===== config.mk =====
export PLATFORM = asap7
export DESIGN_NAME = blink_seg_scan
export DESIGN_NICKNAME = d
export VERILOG_FILES = /design/src/rtl/blink_seg_scan.sv
export SDC_FILE = /design/constraint.sdc
export NUM_CORES = 1
export LEC_CHECK = 0
export BUFFER_PORTS_ARGS = -buffer_cell BUFx3_ASAP7_75t_R
export CORE_MARGIN = 1.2
export CORE_UTILIZATION = 40
export CORNER = TC
export CTS_CLUSTER_DIAMETER = 50
export DETAILED_ROUTE_END_ITERATION = 8
export PLACE_DENSITY = 0.72
export SYNTH_ARGS = -nofsm -noshare
export SYNTH_HDL_FRONTEND = slang
export SYNTH_SLANG_ARGS = --single-unit
export TNS_END_PERCENT = 5

===== constraint.sdc =====
# times in ps, capacitances in fF
create_clock -name clk -period 698 [get_ports clk]
set_input_delay 139.6 -clock clk [delete_from_list [all_inputs] [get_ports clk]]
set_output_delay 139.6 -clock clk [all_outputs]
set_load 0.5 [all_outputs]

===== src/rtl/blink_seg_scan.sv =====
// blink_seg_scan: 4-digit common-anode 7-seg scanner with guard time and edit-field blink blanking; in: clk, rst_n, blink, digits[15:0], dp_in[3:0], edit_sel[1:0]; out (active-low): an[3:0], seg[6:0], dp
module blink_seg_scan #(
   parameter int REFRESH_DIV = 50000,
   parameter int GUARD       = 16,
   parameter int CNT_W       = 16
) (
   input  logic        clk,
   input  logic        rst_n,
   input  logic        blink,
   input  logic [15:0] digits,
   input  logic [3:0]  dp_in,
   input  logic [1:0]  edit_sel,
   output logic [3:0]  an,
   output logic [6:0]  seg,
   output logic        dp
);
   logic [CNT_W-1:0] cnt;
   logic [1:0]       idx;
   logic             b1, b2, off, last;
   logic [3:0]       cur;
   logic [6:0]       dec;
   always_comb begin
      cur  = digits[{idx, 2'b00} +: 4];
      last = cnt == CNT_W'(REFRESH_DIV - 1);
      off  = cnt < CNT_W'(GUARD) ||
             (!b2 && (edit_sel == 2'd3 || (edit_sel == 2'd1 && !idx[1]) || (edit_sel == 2'd2 && idx[1])));
      case (cur)
         4'd0:    dec = 7'b1000000;
         4'd1:    dec = 7'b1111001;
         4'd2:    dec = 7'b0100100;
         4'd3:    dec = 7'b0110000;
         4'd4:    dec = 7'b0011001;
         4'd5:    dec = 7'b0010010;
         4'd6:    dec = 7'b0000010;
         4'd7:    dec = 7'b1111000;
         4'd8:    dec = 7'b0000000;
         4'd9:    dec = 7'b0010000;
         default: dec = 7'b0111111;
      endcase
   end
   always_ff @(posedge clk) begin
      if (!rst_n) begin
         cnt <= '0;
         idx <= '0;
         b1  <= 1'b0;
         b2  <= 1'b0;
         an  <= 4'hF;
         seg <= 7'h7F;
         dp  <= 1'b1;
      end else begin
         b1  <= blink;
         b2  <= b1;
         cnt <= last ? '0 : cnt + 1'b1;
         idx <= last ? idx + 1'b1 : idx;
         an  <= off ? 4'hF : ~(4'b0001 << idx);
         seg <= off ? 7'h7F : dec;
         dp  <= off | ~dp_in[idx];
      end
   end
endmodule


==> results_dict.tcl, run 1 <==
set metrics [dict create \
    syn2layout_area_growth_pct 20.11 \
    powerDensity_mw_per_mm2 3467 \
    syn_area_per_cell_um2 0.1247 \
    grt.m4_usage_pct 2.435 \
    seq_area_frac_synth_pct 40.23 \
    post_cts.repair.setup_buffers 0 \
    dp_slack_ps 385.5 \
    r2r_slack_ps 394 \
    cts_inserted_buffers 5 \
    leakage_nw 25.34 \
    setup_tns_ps 0 \
    die-area_um2 100.3 \
    coreArea_um2 55.11 \
    hpwl_um 282.4 \
    vias 1546 \
    rsz0062_at_grt "no" \
    ys_ff_latch 32 \
    viasPerCell 5.622 \
    cts.repair.resized 0 \
    synthArstFlopShare_pct 0 \
    status "finished, final reports clean" \
    use_m3_pct 7.707 \
    firstDrtPassIters 4 \
    syn-num-nets 211 \
    skew_ps 4.792 \
    path_clk_slew_ps 32 \
    yosysTopAreaCell "DFFHQNx1" \
    ys.warnings.count 1 \
    synth_ff_type "DFFHQNx1" \
    dieHeight_um 10.02 \
    crit_slowest_cell "DFFHQNx1" \
    synth-compound-area-share_pct 16.97 \
    yosysUniqueCellTypes 26 \
    n_antenna_cell 0 \
    synth_area_leaders "DFFHQNx1 40%, NAND2x1 8.3%, AND3x1 6.4%" \
    rr_startpoint "idx[0]" \
    r2r.worst_path.cells 5 \
    wire_per_inst_um 1.309 \
    drive_gt1_share_pct 34.84 \
    critPathKind "register to register" \
    max-slew-margin-rel_pct 39.12 \
    grt_usage_pct 4.668 \
    synth-simple-area-share_pct 32.18 \
    clock.fmax_mhz 3289 \
    min_period_ps 304.0 \
    cp.required_ps 737 \
    clockBufferDepth 2 \
    yosys.area_share.adder_pct 0 \
    hp-start "b1" \
    max_stage_delay_ps 138 \
    arrival_ps 343 \
    synth_comb_area_leader "simple AND/OR/NAND/NOR gates" \
    final-hold-violation-count 0 \
    synth-xor-area-share_pct 2.766 \
    initial_core_util_pct 42.09 \
    endpoint_kind "register" \
    num_rows 27 \
    portBuffers 36 \
    timing.final.ws_setup_ps 394.0 \
    critPathLaunchType "register" \
    grtUsagem2_pct 9.475 \
    synth_most_common_cell "DFFHQNx1" \
    grt_first_pass_wirelength_um 601 \
    syn_area_um2 23.20 \
    holdPathEnd "b2" \
    hold_class "register to register" \
    grt_pass1_vias 1490 \
    drc 0 \
    finalWeightedCongestion 0.4789 \
    die_w_um 10.02 \
    r2r_end "seg[3]" \
    worstPathMaxFanout 25 \
    gr-total-overflow 0 \
    busiest_layer "M2" \
    clock_latency_ps 52 \
    synth_common_cells "32 x DFFHQNx1, 25 x INVx1, 22 x NAND2x1" \
    grt_max_degree 26 \
    hold_buffers 0 \
    fin_crit_sh_pct 43.56 \
    whs_path_depth 1 \
    cts_sinks 32 \
    setup_viol 0 \
    cts_tree "done" \
    nets 245 \
    crit_path_cell_trace "NAND2x1 -> OA211x2 -> OR4x1 -> OAI21x1 -> AO221x1" \
    synthCells 186 \
    cts-root-buf "BUFx2" \
    synth.top_cell.area_share_pct 40.23 \
    ir_drop_uv 681.8 \
    drt_iter0_drc 22 \
    htreeDepth 2 \
    ant_nets 0 \
    routed_wl_um 360 \
    slew_viol_final 0 \
    cap_violations 0 \
    pin_count 37 \
    tightest_slew_ps 194.8 \
]
[metal layers]
metal | up-vias | wire, um
M1 | 695 | -
M2 | 760 | 144
M3 | 64 | 152
M4 | 27 | 29
M5 | 0 | 34
M6 | 0 | 0
M7 | - | 0
[flip-flops by register name, summed over array words and instances, names as in the netlist]
signal / flops
an: 4
b1: 1
b2: 1
cnt: 16
dp: 1
idx: 2
seg: 7
[per-stage QoR]
stage	power, mW	cells	utilization [%]	area, um2	hold WS, ps
final	0.09660	275	50.56	27.86	43.89
after detailed placement	0.06714	267	49.34	27.19	49.01
after CTS	0.09705	275	50.56	27.86	43.70
after floorplan	0.06380	186	-	23.20	48.29
after global routing	0.09944	275	50.56	27.86	46.78
after global placement	0.06705	267	49.34	27.19	48.87
[logic make-up after synthesis]
family          Yosys count
simple gates             82
buf+inv                  34
xor+xnor                  4
compound gates           34
flops                    32
[power by group]
| part | leakage [nW] | internal (mW) | switching, mW |
|---|---|---|---|
| Sequential | 6.94 | 0.0544 | 0.000598 |
| Clock | 0.691 | 0.0130 | 0.0188 |
| Combinational | 17.7 | 0.00572 | 0.00402 |
[critical path, delay by kind of cell, from the launching register on]
family	cells	cell delay [ps]
flops	1	138
compound gates	3	89
simple gates	2	61
[final cells by class]
class                   instances  area [um2]
repair buffers                 36       3.149
clock buffers                   7      0.5978
fillers                       300       27.25
clock inverters                 1     0.07290
flip-flops and latches         32       9.331
inverters                      25       1.094
multi-input cells             120       12.04
well taps                      54       1.575
[placed cells by master, fill, tap and decap left out, types with 3 or more instances in the layout]
master    count
OAI21x1       5
AND2x2        5
BUFx2         5
OA211x2      10
NOR2x1        5
AND3x1       17
OR3x1        13
BUFx3        36
NAND2x1      22
DFFHQNx1     32
XOR2x2        3
OR4x1         5
AO21x1       13
OR2x2         8
INVx1        25
[worst max path at each step]
stage                     slack [ps]  cells past startpoint      start     end
after floorplan                  396                      6  digits[1]  seg[3]
after global placement           386                      6  digits[1]  seg[3]
after detailed placement         385                      6  digits[1]  seg[3]
after CTS                        396                      5     idx[0]  seg[3]
after global routing             382                      5     idx[0]  seg[3]
final                            394                      5     idx[0]  seg[3]
(Power assumes the default switching activity.)
==> run 2: changes to the inputs <==
--- a/config.mk
+++ b/config.mk
@@ -11,7 +11,7 @@
 export CORNER = TC
 export CTS_CLUSTER_DIAMETER = 50
 export DETAILED_ROUTE_END_ITERATION = 8
-export PLACE_DENSITY = 0.72
+export PLACE_DENSITY = 0.74
 export SYNTH_ARGS = -nofsm -noshare
 export SYNTH_HDL_FRONTEND = slang
 export SYNTH_SLANG_ARGS = --single-unit
==> constraint.sdc (replaced) <==
# times in ps, capacitances in fF
create_clock -name clk -period 250 [get_ports clk]
set_input_delay 50 -clock clk [delete_from_list [all_inputs] [get_ports clk]]
set_output_delay 50 -clock clk [all_outputs]
set_load 0.5 [all_outputs]
==> results_dict.tcl, run 2 (synthesized netlist as in run 1, its figures left out) <==
set metrics [dict create \
    die_w_um 10.02 \
    ir_drop_uv 1707 \
    combPwrFrac_pct 11.1 \
    drc 0 \
    nets 265 \
    setup_viol 14 \
    skew_ps 4.919 \
    powerDensity_mw_per_mm2 9102 \
    slew_viol_final 0 \
    routed_wl_um 395 \
    multi_input_area_um2 12.16 \
    drt_iter0_drc 30 \
    wl_m4_um 26 \
    fin_util_pct 54.15 \
    leakage_nw 30.02 \
    layout_commonest_cell "BUFx3" \
    vias 1655 \
    path_clk_slew_ps 32 \
    gr-total-overflow 0 \
    power_mw 0.2716 \
    seqPwrFrac_pct 56.2 \
    whs_path_depth 2 \
    top_regs "cnt (16), seg (7), an (4)" \
    cts_tree "done" \
    n_antenna_cell 0 \
    die-area_um2 100.3 \
    timing.final.ws_setup_ps -11.38 \
    final-hold-violation-count 0 \
    seq_area_um2 9.331 \
    cap_violations 0 \
    cts_inserted_buffers 5 \
    rsz0062_at_grt "yes" \
    critPathKind "register to register" \
    clockBufferDepth 2 \
    largest_reg_flops 16 \
    cts_sinks 32 \
    max-slew-margin-rel_pct 81.44 \
    power_switching_mw 0.06594 \
    worstPathMaxFanout 6 \
    tightest_slew_ps 59.38 \
    hold_class "primary input to register" \
    finalWeightedCongestion 0.5199 \
    fin_crit_sh_pct 104.6 \
    critPathLaunchType "register" \
    ant_nets 0 \
    regMostFlops "cnt" \
    cp.required_ps 294 \
    setup_tns_ps -93.60 \
    arrival_ps 305 \
    p_int_mw 0.2057 \
    dieHeight_um 10.02 \
    grt_first_pass_wirelength_um 657 \
    status "finished with violations" \
    cts-root-buf "BUFx2" \
    drive_gt1_share_pct 40.25 \
    switching_share_pct 24.27 \
    clock_latency_ps 51 \
    violations "negative setup slack" \
    grt_pass1_vias 1639 \
    hpwl_um 320.4 \
    post_cts.repair.setup_buffers 0 \
    htreeDepth 2 \
    clock.fmax_mhz 3826 \
    coreArea_um2 55.11 \
    portBuffers 36 \
    grt_usage_pct 5.160 \
    rr_startpoint "cnt[0]" \
    initial_core_util_pct 42.09 \
    hp-start "blink" \
    wire_per_inst_um 1.339 \
    final_cell_mix "54 x BUFx3, 32 x DFFHQNx1, 25 x INVx1" \
    wl_m2_um 150 \
    endpoint_kind "register" \
    clock_power_share_pct 32.7 \
    r2r.worst_path.cells 5 \
    pin_count 37 \
    num_rows 27 \
    min_period_ps 261.4 \
    viasPerCell 5.610 \
    syn2layout_area_growth_pct 28.66 \
    fillers 292 \
    wl_m3_um 185 \
    crit_path_start "cnt[0]" \
    firstDrtPassIters 2 \
    grt_max_degree 23 \
]
run 2: changes by cell type in the layout (fill, tap and decap cells not counted), sizes merged:
cell	previous run	this run
BUF	43	63
run 2: routing by layer:
metal / GRT usage, % / vias up / share of wire [%]
M1: - / 735 / -
M2: 10.09 / 828 / 38
M3: 9.953 / 65 / 47
M4: 1.867 / 27 / 6.6
M5: 3.371 / 0 / 8.4
M6: 0 / 0 / 0
M7: 0 / - / 0
run 2: final cells by class:
class	instances	share of cell area (%)
multi-input cells	120	40.74
clock inverters	1	0.2443
flip-flops and latches	32	31.27
well taps	54	5.276
repair buffers	56	16.81
clock buffers	7	2.003
inverters	25	3.664
run 2: repair_timing:
action / in CTS / in global routing
gates resized for setup: 0 / 2
pin swaps: 4 / 5
hold buffers: 0 / 0
gates cloned: 0 / 0
setup endpoints to repair: 14 / 24
run 2: power by group through the flow:
stage | clock (mW) | combinational (mW) | sequential (mW)
2_1_floorplan | 0 | 0.0181 | 0.160
3_3_place_gp | 0 | 0.0299 | 0.159
3_5_place_dp | 0 | 0.0301 | 0.159
4_1_cts | 0.0898 | 0.0301 | 0.153
5_1_grt | 0.0946 | 0.0317 | 0.153
6_report | 0.0889 | 0.0301 | 0.153
run 2: stage by stage:
step	hold slack [ps]	setup slack, ps	instances	instance area [um2]
floorplan	48.28	-34.84	186	23.31
global placement	49.28	-13.29	287	29.12
detailed placement	50.05	-16.00	287	29.12
CTS	10.22	-11.55	295	29.79
global route	7.938	-18.31	295	29.85
finish	10.99	-11.38	295	29.85
run 2: path summary, 6_finish.rpt:
| path | to | slack [ps] |
|---|---|---|
| hold / removal | b1 | 11 |
| hold reg to reg | b2 | 50 |
| setup / recovery | idx[0] | -11 |
| setup reg to reg | idx[0] | -11 |
run 2: worst max-delay path, stage by stage (launching register included):
cell	delay, ps
DFFHQNx1	58
OR4x2	54
OR4x1	36
OR4x2	52
XNOR2x2	34
AND2x2	19
